The PDK used here is ASAP7 with modified .lib files: the timing, capacitance and power values were changed, while the .lef, .gds and wire RC files are unchanged. All results below are for the modified .lib, and differ from what the original PDK gives.

`src/rtl/lcd_ctrl.sv`:
```
// HD44780-style character LCD bus controller: turns START edges in the core's LCD
// word into timed RS/EN/DATA write cycles plus command exec waits, with optional power-on init.
module lcd_ctrl #(
    parameter int unsigned SETUP_CYC     = 4,
    parameter int unsigned EN_HIGH_CYC   = 12,
    parameter int unsigned HOLD_CYC      = 2,
    parameter int unsigned EXEC_CYC      = 2500,
    parameter int unsigned SLOW_EXEC_CYC = 82000,
    parameter int unsigned POWERUP_CYC   = 750000,
    parameter int unsigned INIT_EN       = 1
) (
    input  logic        i_clk,
    input  logic        i_reset,
    input  logic [31:0] i_lcd_word,
    output logic [7:0]  o_lcd_data,
    output logic        o_lcd_rs,
    output logic        o_lcd_rw,
    output logic        o_lcd_en,
    output logic        o_lcd_on,
    output logic        o_busy,
    output logic        o_done
);
    localparam int unsigned MAX_A = (POWERUP_CYC > SLOW_EXEC_CYC) ? POWERUP_CYC : SLOW_EXEC_CYC;
    localparam int unsigned MAX_B = (EXEC_CYC > EN_HIGH_CYC) ? EXEC_CYC : EN_HIGH_CYC;
    localparam int unsigned MAX_C = (SETUP_CYC > HOLD_CYC) ? SETUP_CYC : HOLD_CYC;
    localparam int unsigned MAX_D = (MAX_A > MAX_B) ? MAX_A : MAX_B;
    localparam int unsigned MAXC  = (MAX_D > MAX_C) ? MAX_D : MAX_C;
    localparam int          CW    = (MAXC > 1) ? $clog2(MAXC) : 1;

    typedef enum logic [2:0] {
        S_PWRUP, S_INIT, S_IDLE, S_SETUP, S_EN_HI, S_HOLD, S_EXEC
    } state_t;

    state_t        state_q, state_d;
    logic [CW-1:0] cnt_q, cnt_d;
    logic [8:0]    word_q, word_d;        // {RS, DATA} of the transfer on the bus
    logic [8:0]    pend_word_q, pend_word_d;
    logic          pend_q, pend_d;
    logic          init_q, init_d;
    logic [1:0]    idx_q, idx_d;
    logic          done_q, done_d;
    logic          start_prev_q, on_q;
    logic          req, cnt_zero;
    logic [8:0]    req_word;
    logic          unused_bits;

    function automatic logic [CW-1:0] ld(input int unsigned n);
        return (n == 0) ? '0 : CW'(n - 1);
    endfunction

    function automatic logic [7:0] init_rom(input logic [1:0] idx);
        case (idx)
            2'd0:    return 8'h38;
            2'd1:    return 8'h0C;
            2'd2:    return 8'h01;
            default: return 8'h06;
        endcase
    endfunction

    // Clear-display / return-home need the long execution wait.
    function automatic logic is_slow(input logic [8:0] w);
        return ~w[8] && (w[7:2] == 6'd0) && (w[7:0] != 8'd0);
    endfunction

    assign req         = i_lcd_word[10] & ~start_prev_q;
    assign req_word    = {i_lcd_word[9], i_lcd_word[7:0]};
    assign cnt_zero    = (cnt_q == '0);
    assign unused_bits = ^{i_lcd_word[30:11], i_lcd_word[8]};

    always_comb begin
        state_d     = state_q;
        cnt_d       = cnt_zero ? '0 : cnt_q - CW'(1);
        word_d      = word_q;
        pend_d      = pend_q;
        pend_word_d = pend_word_q;
        init_d      = init_q;
        idx_d       = idx_q;
        done_d      = 1'b0;
        if (req) begin
            pend_d      = 1'b1;
            pend_word_d = req_word;
        end
        case (state_q)
            S_PWRUP: if (cnt_zero) state_d = S_INIT;
            S_INIT: begin
                word_d  = {1'b0, init_rom(idx_q)};
                init_d  = 1'b1;
                state_d = S_SETUP;
                cnt_d   = ld(SETUP_CYC);
            end
            S_IDLE: begin
                // A fresh edge here supersedes any pending word (one-deep, last wins).
                pend_d = 1'b0;
                if (req) begin
                    word_d  = req_word;
                    state_d = S_SETUP;
                    cnt_d   = ld(SETUP_CYC);
                end else if (pend_q) begin
                    word_d  = pend_word_q;
                    state_d = S_SETUP;
                    cnt_d   = ld(SETUP_CYC);
                end
            end
            S_SETUP: if (cnt_zero) begin
                state_d = S_EN_HI;
                cnt_d   = ld(EN_HIGH_CYC);
            end
            S_EN_HI: if (cnt_zero) begin
                state_d = S_HOLD;
                cnt_d   = ld(HOLD_CYC);
            end
            S_HOLD: if (cnt_zero) begin
                state_d = S_EXEC;
                cnt_d   = is_slow(word_q) ? ld(SLOW_EXEC_CYC) : ld(EXEC_CYC);
            end
            S_EXEC: if (cnt_zero) begin
                state_d = S_IDLE;
                if (init_q) begin
                    if (idx_q != 2'd3) begin
                        state_d = S_INIT;
                        idx_d   = idx_q + 2'd1;
                    end else begin
                        init_d = 1'b0;
                        idx_d  = 2'd0;
                    end
                end else begin
                    done_d = 1'b1;
                end
            end
            default: state_d = S_IDLE;
        endcase
    end

    always_ff @(posedge i_clk) begin
        if (!i_reset) begin
            if (INIT_EN != 0) begin
                state_q <= S_PWRUP;
                cnt_q   <= ld(POWERUP_CYC);
            end else begin
                state_q <= S_IDLE;
                cnt_q   <= '0;
            end
            word_q       <= '0;
            pend_word_q  <= '0;
            pend_q       <= 1'b0;
            init_q       <= 1'b0;
            idx_q        <= 2'd0;
            done_q       <= 1'b0;
            start_prev_q <= 1'b0;
            on_q         <= 1'b0;
        end else begin
            state_q      <= state_d;
            cnt_q        <= cnt_d;
            word_q       <= word_d;
            pend_word_q  <= pend_word_d;
            pend_q       <= pend_d;
            init_q       <= init_d;
            idx_q        <= idx_d;
            done_q       <= done_d;
            start_prev_q <= i_lcd_word[10];
            on_q         <= i_lcd_word[31];
        end
    end

    assign o_lcd_data = word_q[7:0];
    assign o_lcd_rs   = word_q[8];
    assign o_lcd_rw   = 1'b0;
    assign o_lcd_en   = (state_q == S_EN_HI);
    assign o_lcd_on   = on_q;
    assign o_busy     = (state_q != S_IDLE) | pend_q;
    assign o_done     = done_q;

endmodule

```
`config.mk`:
```
export PLATFORM = asap7
export DESIGN_NAME = lcd_ctrl
export DESIGN_NICKNAME = d
export VERILOG_FILES = /design/src/rtl/lcd_ctrl.sv
export SDC_FILE = /design/constraint.sdc
export NUM_CORES = 1
export LEC_CHECK = 0
export BUFFER_PORTS_ARGS = -buffer_cell BUFx2_ASAP7_75t_R
export CORE_MARGIN = 1
export CORE_UTILIZATION = 45
export CORNER = WC
export DETAILED_ROUTE_END_ITERATION = 6
export MAX_ROUTING_LAYER = M5
export PLACE_DENSITY_LB_ADDON = 0.3
export SYNTH_ARGS = -nofsm -noshare
export SYNTH_HDL_FRONTEND = slang
export SYNTH_SLANG_ARGS = --single-unit
export TNS_END_PERCENT = 50
export WC_NLDM_LIB_FILES = /design/modified/asap7sc7p5t_AO_RVT_SS_nldm_211120.lib /design/modified/asap7sc7p5t_INVBUF_RVT_SS_nldm_220122.lib /design/modified/asap7sc7p5t_OA_RVT_SS_nldm_211120.lib /design/modified/asap7sc7p5t_SIMPLE_RVT_SS_nldm_211120.lib /design/modified/asap7sc7p5t_SEQ_RVT_SS_nldm_220123.lib
```
`constraint.sdc`:
```
# times in ps, capacitances in fF
create_clock -name i_clk -period 520 [get_ports i_clk]
set_input_delay 52 -clock i_clk [delete_from_list [all_inputs] [get_ports i_clk]]
set_output_delay 52 -clock i_clk [all_outputs]
set_load 2 [all_outputs]
```
`asap7_excerpts/config.mk`:
```
# From asap7/config.mk (excerpt)
# A value set with ?= is a default, which the design's own settings replace.
export DONT_USE_CELLS          = *x1p*_ASAP7* *xp*_ASAP7*
export DONT_USE_CELLS          += SDF* ICG*
export IO_PLACER_H             ?= M4
export IO_PLACER_V             ?= M5
export PLACE_DENSITY ?= 0.60
export MIN_ROUTING_LAYER       ?= M2
export MIN_CLK_ROUTING_LAYER   ?= M4
export MAX_ROUTING_LAYER       ?= M7
```
`asap7_excerpts/tech.lef`:
```
# From asap7/lef/asap7_tech_1x_201209.lef (excerpt)
LAYER M2
  TYPE ROUTING ;
  DIRECTION HORIZONTAL ;
  WIDTH 0.018 ;
  PITCH 0.045 0.036 ;
END M2
LAYER M3
  TYPE ROUTING ;
  DIRECTION VERTICAL ;
  PITCH 0.036 ;
  WIDTH 0.018 ;
END M3
LAYER M4
  TYPE ROUTING ;
  DIRECTION HORIZONTAL ;
  PITCH 0.048 ;
  WIDTH 0.024 ;
END M4
LAYER M5
  TYPE ROUTING ;
  DIRECTION VERTICAL ;
  PITCH 0.048 ;
  WIDTH 0.024 ;
END M5
LAYER M6
  TYPE ROUTING ;
  DIRECTION HORIZONTAL ;
  PITCH 0.064 ;
  WIDTH 0.032 ;
END M6
LAYER M7
  TYPE ROUTING ;
  DIRECTION VERTICAL ;
  PITCH 0.064 ;
  WIDTH 0.032 ;
  TYPE ROUTING ;
  DIRECTION VERTICAL ;
END M7
# From asap7/lef/asap7sc7p5t_28_R_1x_220121a.lef (excerpt)
SITE asap7sc7p5t
  CLASS CORE ;
  SIZE 0.054 BY 0.270 ;
END asap7sc7p5t
```
`asap7_excerpts/setRC.tcl`:
```
# From asap7/setRC.tcl (excerpt)
# kohm/um and fF/um, for estimates until the routed wires are extracted.
set_layer_rc -layer M2 -resistance 4.62311E-02 -capacitance 1.84542E-01
set_layer_rc -layer M3 -resistance 3.63251E-02 -capacitance 1.53955E-01
set_layer_rc -layer M4 -resistance 2.03083E-02 -capacitance 1.89434E-01
set_layer_rc -layer M5 -resistance 1.93005E-02 -capacitance 1.71593E-01
set_layer_rc -layer M6 -resistance 1.18619E-02 -capacitance 1.76146E-01
set_layer_rc -layer M7 -resistance 1.25311E-02 -capacitance 1.47030E-01
set_wire_rc -signal -resistance 3.23151E-02 -capacitance 1.73323E-01
set_wire_rc -clock -resistance 5.13971E-02 -capacitance 1.44549E-01
```
`asap7_excerpts/modified/cells.lib`:
```
/* Modified .lib (not the original ASAP7 values) */
/* Excerpt of the modified library that the flow read. It holds, for a selection of cell families,
   the type with the most instances after synthesis of the first run. It also covers part of the
   worst setup path after synthesis of the first run. Delay tables are given for some arcs of that
   path, cut to the rows and columns near its slews and loads. The other tables are samples, cut to
   their first index points. All files have the units and conditions of the first. Other cells,
   attributes and tables are omitted. */
/* /design/modified/asap7sc7p5t_AO_RVT_SS_nldm_211120.lib (modified) */
library (asap7sc7p5t_AO_RVT_SS_nldm_211120) {
  delay_model : table_lookup;
  capacitive_load_unit (1,ff);
  leakage_power_unit : "1pW";
  time_unit : "1ps";
  voltage_unit : "1V";
  input_threshold_pct_fall : 50;
  input_threshold_pct_rise : 50;
  nom_voltage : 0.63;
  output_threshold_pct_fall : 50;
  output_threshold_pct_rise : 50;
  slew_lower_threshold_pct_fall : 10;
  slew_lower_threshold_pct_rise : 10;
  slew_upper_threshold_pct_fall : 90;
  slew_upper_threshold_pct_rise : 90;
  lu_table_template (delay_template_7x7_x1) {
    variable_1 : input_net_transition;
    variable_2 : total_output_net_capacitance;
  }
  cell (AO21x1_ASAP7_75t_R) {
    area : 0.08748;
    leakage_power () {
      value : 3941.06;
    }
    pin (Y) {
      direction : output;
      function : "(A1 * A2) + (B)";
      timing () {
        related_pin : "A1";
        timing_sense : positive_unate;
        timing_type : combinational;
        cell_rise (delay_template_7x7_x1) {
          index_1 ("5, 10");
          index_2 ("0.72, 1.44, 2.88");
          values ( \
            "24.2851, 29.4528, 38.9737", \
            "25.5278, 30.6986, 40.2182" \
          );
        }
      }
    }
    pin (A1) {
      direction : input;
      capacitance : 0.586537;
    }
    pin (A2) {
      direction : input;
      capacitance : 0.602207;
    }
    pin (B) {
      direction : input;
      capacitance : 0.603221;
    }
  }
}
/* /design/modified/asap7sc7p5t_INVBUF_RVT_SS_nldm_220122.lib (modified) */
library (asap7sc7p5t_INVBUF_RVT_SS_nldm_211120) {
  lu_table_template (delay_template_7x7_x1) {
    variable_1 : input_net_transition;
    variable_2 : total_output_net_capacitance;
  }
  cell (BUFx2_ASAP7_75t_R) {
    area : 0.0729;
    leakage_power () {
      value : 3639.79;
    }
    pin (Y) {
      direction : output;
      function : "A";
      timing () {
        related_pin : "A";
        timing_sense : positive_unate;
        timing_type : combinational;
        cell_rise (delay_template_7x7_x1) {
          index_1 ("5, 10");
          index_2 ("1.44, 2.88, 5.76");
          values ( \
            "20.2579, 24.655, 32.6733", \
            "21.8325, 26.2492, 34.185" \
          );
        }
      }
    }
    pin (A) {
      direction : input;
      capacitance : 0.52676;
    }
  }
  cell (INVx1_ASAP7_75t_R) {
    area : 0.04374;
    leakage_power () {
      value : 1810.32;
    }
    pin (Y) {
      direction : output;
      function : "!A";
      timing () {
        related_pin : "A";
        timing_sense : negative_unate;
        timing_type : combinational;
        cell_rise (delay_template_7x7_x1) {
          index_1 ("5, 10, 20");
          index_2 ("0.72, 1.44, 2.88");
          values ( \
            "10.3335, 15.2082, 24.8338", \
            "12.1737, 17.0821, 26.7187", \
            "15.8184, 20.83, 30.4882" \
          );
        }
      }
    }
    pin (A) {
      direction : input;
      capacitance : 0.607704;
    }
  }
}
/* /design/modified/asap7sc7p5t_OA_RVT_SS_nldm_211120.lib (modified) */
library (asap7sc7p5t_OA_RVT_SS_nldm_211120) {
  lu_table_template (delay_template_7x7_x1) {
    variable_1 : input_net_transition;
    variable_2 : total_output_net_capacitance;
  }
  power_lut_template (power_template_7x7_x1) {
    variable_1 : input_transition_time;
    variable_2 : total_output_net_capacitance;
  }
  cell (OA211x2_ASAP7_75t_R) {
    area : 0.11664;
    leakage_power () {
      value : 3479.32;
    }
    pin (Y) {
      direction : output;
      function : "(A1 * B * C) + (A2 * B * C)";
      internal_power () {
        related_pin : "C";
        when : "(!A1 * A2 * B)";
        rise_power (power_template_7x7_x1) {
          index_1 ("5, 10, 20");
          index_2 ("1.44, 2.88");
          values ( \
            "0.106711, 0.109507", \
            "0.106209, 0.109014", \
            "0.105326, 0.108353" \
          );
        }
      }
    }
    pin (A1) {
      direction : input;
      capacitance : 0.493245;
    }
    pin (A2) {
      direction : input;
      capacitance : 0.524729;
    }
    pin (B) {
      direction : input;
      capacitance : 0.397787;
    }
    pin (C) {
      direction : input;
      capacitance : 0.40892;
    }
  }
  cell (OA21x2_ASAP7_75t_R) {
    area : 0.10206;
    pin (Y) {
      direction : output;
      function : "(A1 * B) + (A2 * B)";
      timing () {
        related_pin : "A2";
        timing_sense : positive_unate;
        timing_type : combinational;
        cell_rise (delay_template_7x7_x1) {
          index_1 ("10, 20");
          index_2 ("1.44, 2.88");
          values ( \
            "30.2037, 35.8343", \
            "33.3917, 38.9651" \
          );
        }
      }
    }
    pin (A1) {
      direction : input;
      capacitance : 0.559175;
    }
    pin (A2) {
      direction : input;
      capacitance : 0.591787;
    }
    pin (B) {
      direction : input;
      capacitance : 0.579453;
    }
  }
}
/* /design/modified/asap7sc7p5t_SIMPLE_RVT_SS_nldm_211120.lib (modified) */
library (asap7sc7p5t_SIMPLE_RVT_SS_nldm_211120) {
  lu_table_template (delay_template_7x7_x1) {
    variable_1 : input_net_transition;
    variable_2 : total_output_net_capacitance;
  }
  power_lut_template (power_template_7x7_x1) {
    variable_1 : input_transition_time;
    variable_2 : total_output_net_capacitance;
  }
  cell (AND3x1_ASAP7_75t_R) {
    area : 0.08748;
    leakage_power () {
      value : 2201.39;
    }
    pin (Y) {
      direction : output;
      function : "(A * B * C)";
    }
    pin (A) {
      direction : input;
      capacitance : 0.504775;
    }
    pin (B) {
      direction : input;
      capacitance : 0.470242;
    }
    pin (C) {
      direction : input;
      capacitance : 0.469516;
    }
  }
  cell (AND4x2_ASAP7_75t_R) {
    area : 0.11664;
    pin (Y) {
      direction : output;
      function : "(A * B * C * D)";
      timing () {
        related_pin : "B";
        timing_sense : positive_unate;
        timing_type : combinational;
        cell_rise (delay_template_7x7_x1) {
          index_1 ("40, 80");
          index_2 ("2.88, 5.76");
          values ( \
            "63.7785, 75.4064", \
            "72.7831, 84.5473" \
          );
        }
      }
    }
    pin (A) {
      direction : input;
      capacitance : 0.507765;
    }
    pin (B) {
      direction : input;
      capacitance : 0.469333;
    }
    pin (C) {
      direction : input;
      capacitance : 0.465995;
    }
    pin (D) {
      direction : input;
      capacitance : 0.482254;
    }
  }
  cell (AND5x2_ASAP7_75t_R) {
    area : 0.2916;
    pin (Y) {
      direction : output;
      function : "(A * B * C * D * E)";
      timing () {
        related_pin : "D";
        timing_sense : positive_unate;
        timing_type : combinational;
        cell_rise (delay_template_7x7_x1) {
          index_1 ("40, 80");
          index_2 ("5.76, 11.52");
          values ( \
            "78.933, 99.0079", \
            "85.7562, 105.845" \
          );
        }
      }
    }
    pin (A) {
      direction : input;
      capacitance : 0.856349;
    }
    pin (B) {
      direction : input;
      capacitance : 0.814295;
    }
    pin (C) {
      direction : input;
      capacitance : 0.83933;
    }
    pin (D) {
      direction : input;
      capacitance : 0.811426;
    }
    pin (E) {
      direction : input;
      capacitance : 0.798624;
    }
  }
  cell (NAND2x1_ASAP7_75t_R) {
    area : 0.08748;
    leakage_power () {
      value : 1642.04;
    }
    pin (Y) {
      direction : output;
      function : "(!A) + (!B)";
      timing () {
        related_pin : "A";
        timing_sense : negative_unate;
        timing_type : combinational;
        cell_rise (delay_template_7x7_x1) {
          index_1 ("5, 10");
          index_2 ("0.72, 1.44, 2.88");
          values ( \
            "18.5683, 24.4561, 35.9835", \
            "20.6079, 26.5462, 38.1215" \
          );
        }
      }
    }
    pin (A) {
      direction : input;
      capacitance : 0.943397;
    }
    pin (B) {
      direction : input;
      capacitance : 0.942933;
    }
  }
  cell (NOR2x1_ASAP7_75t_R) {
    area : 0.08748;
    leakage_power () {
      value : 1988.22;
    }
    pin (Y) {
      direction : output;
      function : "(!A * !B)";
      timing () {
        related_pin : "A";
        timing_sense : negative_unate;
        timing_type : combinational;
        cell_rise (delay_template_7x7_x1) {
          index_1 ("5, 10");
          index_2 ("0.72, 1.44, 2.88");
          values ( \
            "16.5942, 22.1278, 33.0743", \
            "18.5364, 24.1111, 35.1025" \
          );
        }
      }
    }
    pin (A) {
      direction : input;
      capacitance : 1.14705;
    }
    pin (B) {
      direction : input;
      capacitance : 1.1659;
    }
  }
  cell (OR3x1_ASAP7_75t_R) {
    area : 0.08748;
    leakage_power () {
      value : 2079.01;
    }
    pin (Y) {
      direction : output;
      function : "(A) + (B) + (C)";
      timing () {
        related_pin : "A";
        timing_sense : positive_unate;
        timing_type : combinational;
        cell_rise (delay_template_7x7_x1) {
          index_1 ("5, 10");
          index_2 ("0.72, 1.44, 2.88");
          values ( \
            "15.5931, 19.5434, 27.113", \
            "17.0068, 20.9765, 28.5817" \
          );
        }
      }
    }
    pin (A) {
      direction : input;
      capacitance : 0.444835;
    }
    pin (B) {
      direction : input;
      capacitance : 0.413831;
    }
    pin (C) {
      direction : input;
      capacitance : 0.414253;
    }
  }
  cell (TIELOx1_ASAP7_75t_R) {
    area : 0.04374;
    leakage_power () {
      value : 2.5026;
    }
    pin (L) {
      direction : output;
      function : "0";
    }
  }
  cell (XNOR2x2_ASAP7_75t_R) {
    area : 0.16038;
    leakage_power () {
      value : 4788.74;
    }
    pin (Y) {
      direction : output;
      function : "(A * B) + (!A * !B)";
      timing () {
        related_pin : "A";
        timing_sense : positive_unate;
        timing_type : combinational;
        when : "B";
        cell_rise (delay_template_7x7_x1) {
          index_1 ("5, 10");
          index_2 ("1.44, 2.88");
          values ( \
            "29.6478, 35.1193", \
            "30.8782, 36.3517" \
          );
        }
      }
      internal_power () {
        related_pin : "B";
        when : "!A";
        rise_power (power_template_7x7_x1) {
          index_1 ("5, 10, 20");
          index_2 ("1.44, 2.88");
          values ( \
            "0.307429, 0.311815", \
            "0.304616, 0.30891", \
            "0.301841, 0.30616" \
          );
        }
      }
    }
    pin (A) {
      direction : input;
      capacitance : 0.857081;
    }
    pin (B) {
      direction : input;
      capacitance : 0.815851;
    }
  }
}
/* /design/modified/asap7sc7p5t_SEQ_RVT_SS_nldm_220123.lib (modified) */
library (asap7sc7p5t_SEQ_RVT_SS_nldm_220123) {
  lu_table_template (delay_template_7x7) {
    variable_1 : input_net_transition;
    variable_2 : total_output_net_capacitance;
  }
  power_lut_template (passive_power_template_7x1) {
    variable_1 : input_transition_time;
  }
  cell (DFFHQNx1_ASAP7_75t_R) {
    area : 0.2916;
    leakage_power () {
      value : 8941;
    }
    pin (QN) {
      direction : output;
      function : "IQN";
      timing () {
        related_pin : "CLK";
        timing_sense : non_unate;
        timing_type : rising_edge;
        cell_rise (delay_template_7x7) {
          index_1 ("5, 10");
          index_2 ("2.88, 5.76");
          values ( \
            "91.7182, 113.463", \
            "93.5801, 115.321" \
          );
        }
      }
    }
    pin (CLK) {
      direction : input;
      capacitance : 0.361777;
      internal_power () {
        when : "(!D * !QN)";
        fall_power (passive_power_template_7x1) {
          index_1 ("5, 10");
          values ( \
            "0.248216, 0.247059" \
          );
        }
      }
    }
    pin (D) {
      direction : input;
      capacitance : 0.425028;
    }
    ff (IQN,IQNN) {
      clocked_on : "CLK";
      next_state : "!D";
    }
  }
}
```
# results with the modified .lib
# --- The excerpt's cells in the synthesized netlist of the first run ---
synth_cell_usage:
  columns: ["cell", "n", "area_um2"]
  rows:
  - ["DFFHQNx1", 48, 13.997]
  - ["NAND2x1", 23, 2.012]
  - ["AND3x1", 22, 1.925]
  - ["AO21x1", 21, 1.837]
  - ["BUFx2", 20, 1.458]
  - ["INVx1", 20, 0.875]
  - ["OA211x2", 19, 2.216]
  - ["XNOR2x2", 14, 2.245]
  - ["OA21x2", 14, 1.429]
  - ["NOR2x1", 6, 0.525]
  - ["OR3x1", 6, 0.525]
  - ["AND5x2", 2, 0.583]
  - ["AND4x2", 1, 0.117]
  - ["TIELOx1", 1, 0.044]
  - ["other types (13)", 54, 5.745]
  - ["all cells", 271, 35.531]

# --- Worst setup path after synthesis of the first run, arc by arc ---
# Ideal clock, no wire load.
synth_path_start:
  path_type: "reg2reg"
  launch_clk_at_ps: 0.0
synth_arcs:
  columns: ["cell", "pins", "edges", "input_slew_ps", "output_load_fF", "arc_delay_ps"]
  rows:
  - ["DFFHQNx1", "CLK->QN", "rise->rise", 0.0, 3.79, 96.7]
  - ["AND5x2", "A->Y", "rise->rise", 73.0, 4.26, 70.5]
  - ["AND4x2", "B->Y", "rise->rise", 44.5, 5.21, 74.2]
  - ["AND5x2", "D->Y", "rise->rise", 51.9, 4.07, 75.1]
  - ["AND3x1", "B->Y", "rise->rise", 42.7, 0.59, 40.3]
  - ["OA21x2", "A2->Y", "rise->rise", 19.8, 0.43, 29.4]
synth_path_end:
  arrival_time_ps: 386.1
  required_ps: 491.2
  slack_ps: 105.0

# results with the modified .lib
==> insert_results.sql, run 1 <==
INSERT INTO impl_metrics (metric_group, metric, value, unit) VALUES
('outcome', 'run_status', 'finished, final reports clean', ''),
('global_route', 'grt_start_max_net_pins', '32', ''),
('floorplanning', 'die_h', '10.9', 'µm'),
('global_route', 'groute.usage.overall', '0.0774', ''),
('floorplanning', 'start_util', '0.464', ''),
('logic_synthesis', 'sequential_element_share_of_the_synthesized_area', '0.394', ''),
('critical_path', 'timing.critical_path.cells', 'AND5x2, AND4x2, AND5x2, AND3x1, OA21x2', ''),
('floorplanning', 'total_number_of_placement_rows', '32', ''),
('place', 'placement.setup.worst_slack', '79.9', 'ps'),
('sta', 'final-hold-violation-count', '0', ''),
('sta', 'drv_slew', '0', ''),
('critical_path', 'crit_arrival', '493', 'ps'),
('critical_path', 'worst_path_max_delay_cell', 'DFFHQNx1_ASAP7_75t_R', ''),
('route', 'drt_iter0_drc', '44', ''),
('critical_path', 'cp.depth', '5', ''),
('critical_path', 'maximum_fanout_along_the_worst_path', '7', ''),
('place', 'hpwlAfterDp', '411', 'µm'),
('sta', 'finalCriticalPeriod', '445', 'ps'),
('floorplanning', 'floorplan.die.width', '10.9', 'µm'),
('sta', 'final_setup_skew', '8.43', 'ps'),
('logic_synthesis', 'async_flop_share', '0', ''),
('critical_path', 'worst_setup_path_startpoint', 'cnt_q[0]', ''),
('global_route', 'grt_pass1_vias', '2126', ''),
('clock_network', 'clock_sinks', '48', ''),
('logic_synthesis', 'synth.most_common_cell', 'DFFHQNx1_ASAP7_75t_R', ''),
('clock_network', 'clkTransAtPathRegs', '51', 'ps'),
('global_route', 'grt_pass1_wl', '941', 'µm'),
('layout', 'net_total_in_the_final_layout', '324', ''),
('critical_path', 'critPathTopFamily', 'simple AND/OR/NAND/NOR gates', ''),
('clock_network', 'number_of_instances_resized_during_post_cts_repair', '0', ''),
('floorplanning', 'die_area', '118', 'µm²'),
('logic_synthesis', 'synth.top_cells.by_area', 'DFFHQNx1_ASAP7_75t_R, XNOR2x2_ASAP7_75t_R, OA211x2_ASAP7_75t_R', ''),
('sta', 'final_setup_slack_of_the_worst_path', '75.0', 'ps'),
('layout', 'area.sequential', '14.0', 'µm²'),
('floorplanning', 'number_of_top_level_pins', '48', ''),
('route', 'post_drt_via_cell_ratio', '6.49', ''),
('critical_path', 'crit_type', 'reg2reg', ''),
('global_route', 'grt.overflow.total', '0', ''),
('route', 'drtPass1Iterations', '2', ''),
('place', 'gp_congestion', '0.536', ''),
('sta', 'worst_slew_pin_slew', '141', 'ps'),
('logic_synthesis', 'synth.distinct_cells', '27', ''),
('critical_path', 'worst_r2r_startpoint', 'cnt_q[0]', ''),
('clock_network', 'tritoncts.num_buffers', '5', ''),
('route', 'route.m3.wl', '271', 'µm'),
('sta', 'clock.fmax', '2.25', 'GHz'),
('power', 'combPwrFrac', '0.391', ''),
('clock_network', 'ctsHtreeMaxLevel', '2', ''),
('power', 'share_seq_of_total_power', '0.432', ''),
('power', 'intPower', '0.106', 'mW'),
('power', 'netSwitchingFraction', '0.433', ''),
('clock_network', 'clk-insertion-delay-late', '68', 'ps'),
('clock_network', 'clock_tree.buffer_depth', '2', ''),
('route', 'wl_per_cell', '1.59', 'µm'),
('min_path', 'hold_path.class', 'in2reg', ''),
('route', 'routed_wirelength', '565', 'µm'),
('logic_synthesis', 'synth-main-ff-cell', 'DFFHQNx1_ASAP7_75t_R', ''),
('critical_path', 'r2r.worst_path.cells', '5', ''),
('logic_synthesis', 'post_synth_inst_count', '271', ''),
('power', 'ir_drop', '0.00123', 'V'),
('power', 'power_density', '4830', 'nW/µm²'),
('min_path', 'hold_start', 'i_lcd_word[31]', ''),
('run', 'maxCapViolations', '0', ''),
('logic_synthesis', 'yosys.area.top_type', 'DFFHQNx1_ASAP7_75t_R', ''),
('route', 'routed_m2_length', '251', 'µm'),
('layout', 'fillers', '400', ''),
('critical_path', 'critPathCaptureType', 'register', ''),
('critical_path', 'cp.buffers_inverters', '0', ''),
('route', 'ant_nets', '0', ''),
('critical_path', 'critical-path-max-stage-delay', '117', 'ps'),
('power', 'total_switching_power', '0.0817', 'mW');
cells by family after synthesis:
group	Yosys count	synth area share
xor+xnor	15	0.0677
simple gates	98	0.264
flops	48	0.394
compound gates	69	0.208
other cells	1	0.00123
buf+inv	40	0.0657
sequential cells by signal, summed over array words and instances, names as in the netlist:
signal        cells
cnt_q            20
pend_word_q       9
word_q            9
state_q           3
idx_q             2
init_q            1
o_done            1
o_lcd_on          1
pend_q            1
start_prev_q      1
worst reg2reg max path, stage by stage (launching register included):
cell	delay, ps
DFFHQNx1_ASAP7_75t_R	117
AND5x2_ASAP7_75t_R	76
AND4x2_ASAP7_75t_R	81
AND5x2_ASAP7_75t_R	80
AND3x1_ASAP7_75t_R	44
OA21x2_ASAP7_75t_R	30
final timing paths:
check,to,slack [ps]
hold / removal,o_lcd_on,20
hold reg to reg,word_q[7],104
setup reg to reg,idx_q[1],75
setup / recovery,idx_q[1],75
routing by layer:
layer | share of wire | up-vias | track usage
M1 | - | 971 | -
M2 | 0.44 | 1234 | 0.141
M3 | 0.48 | 77 | 0.115
M4 | 0.050 | 21 | 0.0177
M5 | 0.023 | 0 | 0.0160
M6 | 0 | 0 | -
M7 | 0 | - | -
cell type report:
type	instances	area share
Tap cell	64	0.0478
Tie cell	1	0.00112
Sequential cell	48	0.358
Inverter	20	0.0224
Timing Repair Buffer	32	0.0597
Clock inverter	1	0.00224
Multi-Input combinational cell	182	0.491
Clock buffer	7	0.0176
through the flow:
stage	power, mW	hold slack, ps	area [µm²]	cells	utilization
2_1_floorplan	0.147	60.1	35.5	271	-
3_3_place_gp	0.157	81.4	38.1	345	0.498
3_5_place_dp	0.158	81.7	38.1	345	0.498
4_1_cts	0.190	0.739	39.0	354	0.509
5_1_grt	0.198	14.1	39.0	355	0.510
6_report	0.189	19.9	39.0	355	0.510
layout by cell type, fill, tap and decap left out, drive strengths merged, types with 2 or more instances in the layout:
master	count
OA211	19
OR5	2
AND2	20
OR2	4
AND5	4
INV	21
OR3	6
AO21	21
AO32	3
NAND2	24
AND3	22
AND4	9
NOR2	6
XNOR2	14
OA21	14
DFFHQN	48
AOI21	7
AOI211	2
OAI21	2
BUF	39
repair_timing:
| item | CTS | global route |
|---|---|---|
| hold buffers | 1 | 1 |
| setup buffers | 0 | 0 |
| hold endpoints to repair | 1 | 1 |
power by group through the flow:
stage / Clock (mW) / Sequential [mW] / Combinational (mW)
final: 0.0334 / 0.0815 / 0.0738
after global routing: 0.0362 / 0.0831 / 0.0786
after CTS: 0.0339 / 0.0817 / 0.0744
after detailed placement: 0 / 0.0838 / 0.0738
after global placement: 0 / 0.0835 / 0.0732
after floorplan: 0 / 0.0807 / 0.0664
Note: power is estimated with default switching activity, not from simulation.
==> run 2, diff against run 1 <==
- MAX_ROUTING_LAYER: M5 -> not set
# results with the modified .lib
==> insert_results.sql, run 2 (synthesis results as in run 1) <==
INSERT INTO impl_metrics (metric_group, metric, value, unit) VALUES
('outcome', 'run_status', 'finished, final reports clean', ''),
('critical_path', 'crit_type', 'reg2reg', ''),
('layout', 'area_growth_syn_to_layout', '10.4', '%'),
('clock_network', 'ctsHtreeMaxLevel', '2', ''),
('layout', 'antenna_cells', '0', ''),
('critical_path', 'crit_arrival', '500', 'ps'),
('floorplanning', 'floorplan.die.width', '10.9', 'µm'),
('sta', 'drv_slew', '0', ''),
('floorplanning', 'die_area', '118', 'µm²'),
('route', 'routed_wirelength', '578', 'µm'),
('min_path', 'hold_path.class', 'in2reg', ''),
('sta', 'grt_setup_unrepaired', 'no', ''),
('place', 'hpwlAfterDp', '416', 'µm'),
('clock_network', 'post_cts.repair.setup_buffers', '0', ''),
('critical_path', 'worst_r2r_startpoint', 'cnt_q[0]', ''),
('critical_path', 'startpoint_type', 'register', ''),
('sta', 'clock.fmax', '2.21', 'GHz'),
('sta', 'finalCritPeriodShare', '0.869', ''),
('floorplanning', 'total_number_of_placement_rows', '32', ''),
('layout', 'final_core_utilization', '0.513', ''),
('clock_network', 'clock_tree.buffer_depth', '2', ''),
('min_path', 'hold_start', 'i_lcd_word[5]', ''),
('sta', 'final-hold-violation-count', '0', ''),
('layout', 'largest_register_ff_count', '20', ''),
('power', 'totalPowerFinal', '0.194', 'mW'),
('critical_path', 'worst_setup_path_startpoint', 'cnt_q[0]', ''),
('route', 'post_drt_via_cell_ratio', '6.59', ''),
('sta', 'finalCriticalPeriod', '452', 'ps'),
('global_route', 'groute.usage.overall', '0.0609', ''),
('place', 'io_buffers', '25', ''),
('place', 'gp_congestion', '0.521', ''),
('floorplanning', 'start_util', '0.464', ''),
('global_route', 'grt_pass1_wl', '962', 'µm'),
('route', 'wl_per_cell', '1.63', 'µm'),
('layout', 'net_total_in_the_final_layout', '324', ''),
('layout', 'post_route_cells_drive_above_1_share', '0.399', ''),
('layout', 'largest_reg_by_ff_count', 'cnt_q', ''),
('clock_network', 'tritoncts.num_buffers', '5', ''),
('power', 'ir_drop', '0.00118', 'V'),
('route', 'ant_nets', '0', ''),
('critical_path', 'critPathCaptureType', 'register', ''),
('power', 'power_density', '4950', 'nW/µm²'),
('layout', 'final_cell_mix', 'DFFHQNx1_ASAP7_75t_R, BUFx2_ASAP7_75t_R, NAND2x1_ASAP7_75t_R, AND3x1_ASAP7_75t_R, AO21x1_ASAP7_75t_R', ''),
('sta', 'final_setup_slack_of_the_worst_path', '67.9', 'ps'),
('run', 'maxCapViolations', '0', ''),
('power', 'cellLeakagePower', '1050', 'nW'),
('clock_network', 'clk-insertion-delay-late', '69', 'ps'),
('clock_network', 'clkTransAtPathRegs', '55', 'ps'),
('floorplanning', 'number_of_top_level_pins', '48', ''),
('sta', 'final_setup_skew', '7.03', 'ps'),
('floorplanning', 'core_footprint', '76.5', 'µm²'),
('clock_network', 'clock_sinks', '48', ''),
('floorplanning', 'die_h', '10.9', 'µm'),
('global_route', 'grt.overflow.total', '0', ''),
('route', 'drtPass1Iterations', '3', ''),
('route', 'drt_iter0_drc', '35', ''),
('global_route', 'grt_start_max_net_pins', '32', ''),
('critical_path', 'cp_data_required_time', '568', 'ps'),
('route', 'post-route-drc-count', '0', ''),
('sta', 'maxSlewHeadroom', '0.554', ''),
('sta', 'setup-tns-final', '0', 'ps'),
('route', 'route.vias.total', '2341', ''),
('sta', 'worst_slew_pin_slew', '143', 'ps'),
('global_route', 'grt_pass1_vias', '2144', ''),
('clock_network', 'clk_root_buffer_cell', 'BUFx2_ASAP7_75t_R', ''),
('layout', 'layout_commonest_cell', 'DFFHQNx1_ASAP7_75t_R', ''),
('place', 'placement.setup.worst_slack', '81.7', 'ps'),
('layout', 'reg_top3', 'cnt_q (20), pend_word_q (9), word_q (9)', ''),
('clock_network', 'tritoncts', 'done', ''),
('critical_path', 'maximum_fanout_along_the_worst_path', '7', ''),
('clock_network', 'post_cts_hold_buffer_count', '2', ''),
('clock_network', 'number_of_instances_resized_during_post_cts_repair', '0', ''),
('sta', 'final_setup_violation_count', '0', '');
run 2: cell types whose count changed in the layout (fill, tap and decap cells not counted):
cell / change
BUFx8_ASAP7_75t_R: -1
INVx3_ASAP7_75t_R: +1
INVx4_ASAP7_75t_R: -1
BUFx12f_ASAP7_75t_R: +2
BUFx6f_ASAP7_75t_R: -1
run 2: final timing paths:
path	endpoint	slack, ps	cells after the start
hold reg to reg	word_q[8]	102	2
setup reg to reg	idx_q[1]	68	5
hold / removal	pend_word_q[5]	18	2
setup / recovery	idx_q[1]	68	5
run 2: metal layers:
| metal | track usage | vias up | routed length [µm] |
|---|---|---|---|
| M1 | - | 971 | - |
| M2 | 0.133 | 1269 | 249 |
| M3 | 0.122 | 83 | 280 |
| M4 | 0.0231 | 18 | 33 |
| M5 | 0.0174 | 0 | 14 |
| M6 | 0 | 0 | 0 |
| M7 | 0 | - | 0 |
run 2: final cells by class:
class                      count  area (µm²)
clock buffer                   7       0.889
tap                           64        1.87
timing repair buffer          32        2.33
clock inverter                 1      0.0729
multi-input combinational    182        19.2
sequential                    48        14.0
tie                            1      0.0437
inverter                      20       0.875
fill                         385        37.3
run 2: worst max-delay path: stages (launching register included):
cell and delay, ps:
DFFHQNx1_ASAP7_75t_R 119, AND5x2_ASAP7_75t_R 75, AND4x2_ASAP7_75t_R 80, AND5x2_ASAP7_75t_R 80
AND3x1_ASAP7_75t_R 43, OA21x2_ASAP7_75t_R 31
run 2: where the power goes:
| group | switching, mW | internal (mW) |
|---|---|---|
| registers | 0.0171 | 0.0640 |
| clock network | 0.0265 | 0.0118 |
| logic | 0.0404 | 0.0332 |
run 2: stage by stage:
step	cells	cell area, µm²	hold slack [ps]
after global placement	345	38.1	81.4
after detailed placement	345	38.1	81.5
after global routing	355	39.2	12.3
after CTS	355	39.2	16.6
final	355	39.2	17.9
after floorplan	271	35.5	60.1
==> run 3, diff against run 2 <==
- CTS_BUF_LIST: not set -> BUFx8_ASAP7_75t_R
- SETUP_SLACK_MARGIN: not set -> 30.0
# results with the modified .lib
==> insert_results.sql, run 3 (synthesis results as in run 1) <==
INSERT INTO impl_metrics (metric_group, metric, value, unit) VALUES
('outcome', 'run_status', 'finished, final reports clean', ''),
('floorplanning', 'die_h', '10.9', 'µm'),
('sta', 'clock.fmax', '2.28', 'GHz'),
('global_route', 'grt_pass1_vias', '2150', ''),
('floorplanning', 'number_of_top_level_pins', '48', ''),
('layout', 'finish.cell_count_without_fillers', '353', ''),
('global_route', 'grt.overflow.total', '0', ''),
('sta', 'final.hold.worst_slack', '18.5', 'ps'),
('critical_path', 'timing.critical_path.cells', 'AND5x2, AND4x2, AND5x2, AND3x1, OA21x2', ''),
('route', 'post_drt_via_cell_ratio', '6.62', ''),
('layout', 'post_route_cells_drive_above_1_share', '0.394', ''),
('clock_network', 'tritoncts.num_buffers', '5', ''),
('sta', 'final-hold-violation-count', '0', ''),
('critical_path', 'worst_path_max_delay_cell', 'DFFHQNx1_ASAP7_75t_R', ''),
('place', 'io_buffers', '25', ''),
('floorplanning', 'core_footprint', '76.5', 'µm²'),
('sta', 'grt_setup_unrepaired', 'no', ''),
('place', 'placement.setup.worst_slack', '81.7', 'ps'),
('floorplanning', 'total_number_of_placement_rows', '32', ''),
('global_route', 'grt_start_max_net_pins', '32', ''),
('clock_network', 'number_of_instances_resized_during_post_cts_repair', '0', ''),
('global_route', 'groute.usage.overall', '0.0608', ''),
('critical_path', 'crit_path_frequent_cell', 'AND5x2_ASAP7_75t_R', ''),
('critical_path', 'crit_type', 'reg2reg', ''),
('clock_network', 'post_cts_hold_buffer_count', '0', ''),
('layout', 'area_growth_syn_to_layout', '10.5', '%'),
('floorplanning', 'start_util', '0.464', ''),
('place', 'hpwlAfterDp', '416', 'µm'),
('critical_path', 'startpoint_type', 'register', ''),
('floorplanning', 'floorplan.die.width', '10.9', 'µm'),
('critical_path', 'maximum_fanout_along_the_worst_path', '7', ''),
('power', 'power_density', '5040', 'nW/µm²'),
('clock_network', 'post_cts.repair.setup_buffers', '0', ''),
('sta', 'finalCriticalPeriod', '438', 'ps'),
('sta', 'maxSlewHeadroom', '0.562', ''),
('layout', 'largest_reg_by_ff_count', 'cnt_q', ''),
('route', 'post-route-drc-count', '0', ''),
('route', 'route.vias.total', '2337', ''),
('place', 'place_inst', '345', ''),
('min_path', 'hold_path.class', 'in2reg', ''),
('power', 'cellLeakagePower', '1060', 'nW'),
('power', 'ir_drop', '0.00147', 'V'),
('sta', 'final_setup_slack_of_the_worst_path', '82.2', 'ps'),
('critical_path', 'crit_arrival', '476', 'ps'),
('layout', 'reg_top3', 'cnt_q (20), pend_word_q (9), word_q (9)', ''),
('layout', 'largest_register_ff_count', '20', ''),
('clock_network', 'clkTransAtPathRegs', '21', 'ps'),
('layout', 'final_cell_mix', 'DFFHQNx1_ASAP7_75t_R, BUFx2_ASAP7_75t_R, NAND2x1_ASAP7_75t_R, AND3x1_ASAP7_75t_R, AO21x1_ASAP7_75t_R', ''),
('critical_path', 'critPathCaptureType', 'register', ''),
('critical_path', 'cp.buffers_inverters', '0', ''),
('clock_network', 'tritoncts', 'done', ''),
('layout', 'fillers', '388', ''),
('sta', 'final_setup_skew', '2.82', 'ps'),
('critical_path', 'critPathTopFamily', 'simple AND/OR/NAND/NOR gates', ''),
('layout', 'net_total_in_the_final_layout', '322', ''),
('route', 'routed_wirelength', '577', 'µm'),
('place', 'gp_congestion', '0.521', ''),
('floorplanning', 'die_area', '118', 'µm²'),
('sta', 'finalCritPeriodShare', '0.842', ''),
('clock_network', 'clk_root_buffer_cell', 'BUFx8_ASAP7_75t_R', ''),
('sta', 'drv_slew', '0', ''),
('route', 'drtPass1Iterations', '3', ''),
('global_route', 'grt_pass1_wl', '962', 'µm'),
('clock_network', 'clock_sinks', '48', ''),
('clock_network', 'clk-insertion-delay-late', '57', 'ps'),
('clock_network', 'clock_tree.buffer_depth', '2', ''),
('critical_path', 'critical-path-max-stage-delay', '109', 'ps'),
('route', 'wl_per_cell', '1.63', 'µm'),
('sta', 'worst_slew_pin_slew', '140', 'ps'),
('layout', 'final_core_utilization', '0.513', ''),
('layout', 'antenna_cells', '0', ''),
('route', 'ant_nets', '0', ''),
('clock_network', 'ctsHtreeMaxLevel', '2', ''),
('run', 'maxCapViolations', '0', ''),
('sta', 'final_setup_violation_count', '0', ''),
('critical_path', 'cp_data_required_time', '558', 'ps'),
('route', 'drt_iter0_drc', '35', ''),
('sta', 'setup-tns-final', '0', 'ps'),
('layout', 'layout_commonest_cell', 'DFFHQNx1_ASAP7_75t_R', '');
==> run 3: cell count changes in the layout (fill, tap and decap cells not counted) <==
cell	previous run	this run
BUFx12f_ASAP7_75t_R	2	0
INVx4_ASAP7_75t_R	0	2
BUFx2_ASAP7_75t_R	37	30
BUFx8_ASAP7_75t_R	0	5
==> run 3: stage by stage <==
stage | area (µm²) | total power, mW
floorplan | 35.5 | 0.147
global placement | 38.1 | 0.157
detailed placement | 38.1 | 0.158
CTS | 39.2 | 0.199
global route | 39.2 | 0.207
finish | 39.2 | 0.198
==> run 3: final timing paths <==
path | start | end | slack, ps | cells past startpoint
max | cnt_q[0] | idx_q[1] | 82 | 5
min | i_lcd_word[31] | o_lcd_on | 18 | 2
max reg2reg | cnt_q[0] | idx_q[1] | 82 | 5
min reg2reg | word_q[8] | word_q[8] | 103 | 2
==> run 3: per-layer routing <==
layer | global-route usage | routed length (µm) | share of wire | up-vias
M1 | - | - | - | 967
M2 | 0.134 | 248 | 0.43 | 1266
M3 | 0.122 | 279 | 0.48 | 85
M4 | 0.0234 | 34 | 0.059 | 19
M5 | 0.0163 | 14 | 0.024 | 0
M6 | 0 | 0 | 0 | 0
M7 | 0 | 0 | 0 | -
==> run 3: layout make-up <==
cell class / instances / area (µm²) / share of cell area
clock buffers: 5 / 0.875 / 0.0223
clock inverters: 3 / 0.248 / 0.00632
inverters: 20 / 0.875 / 0.0223
multi-input cells: 182 / 19.2 / 0.488
flip-flops and latches: 48 / 14.0 / 0.357
well taps: 64 / 1.87 / 0.0475
tie cells: 1 / 0.0437 / 0.00111
repair buffers: 30 / 2.19 / 0.0557
==> run 3: worst register-to-register path: cells and delay by family (launching register included) <==
family	cells	stage delay, ps
simple gates	4	281
compound gates	1	31
flops	1	109
==> run 3: power by group <==
group	switching [mW]	total, mW	internal [mW]
combinational	0.0404	0.0741	0.0331
clock	0.0273	0.0415	0.0141
sequential	0.0171	0.0821	0.0646
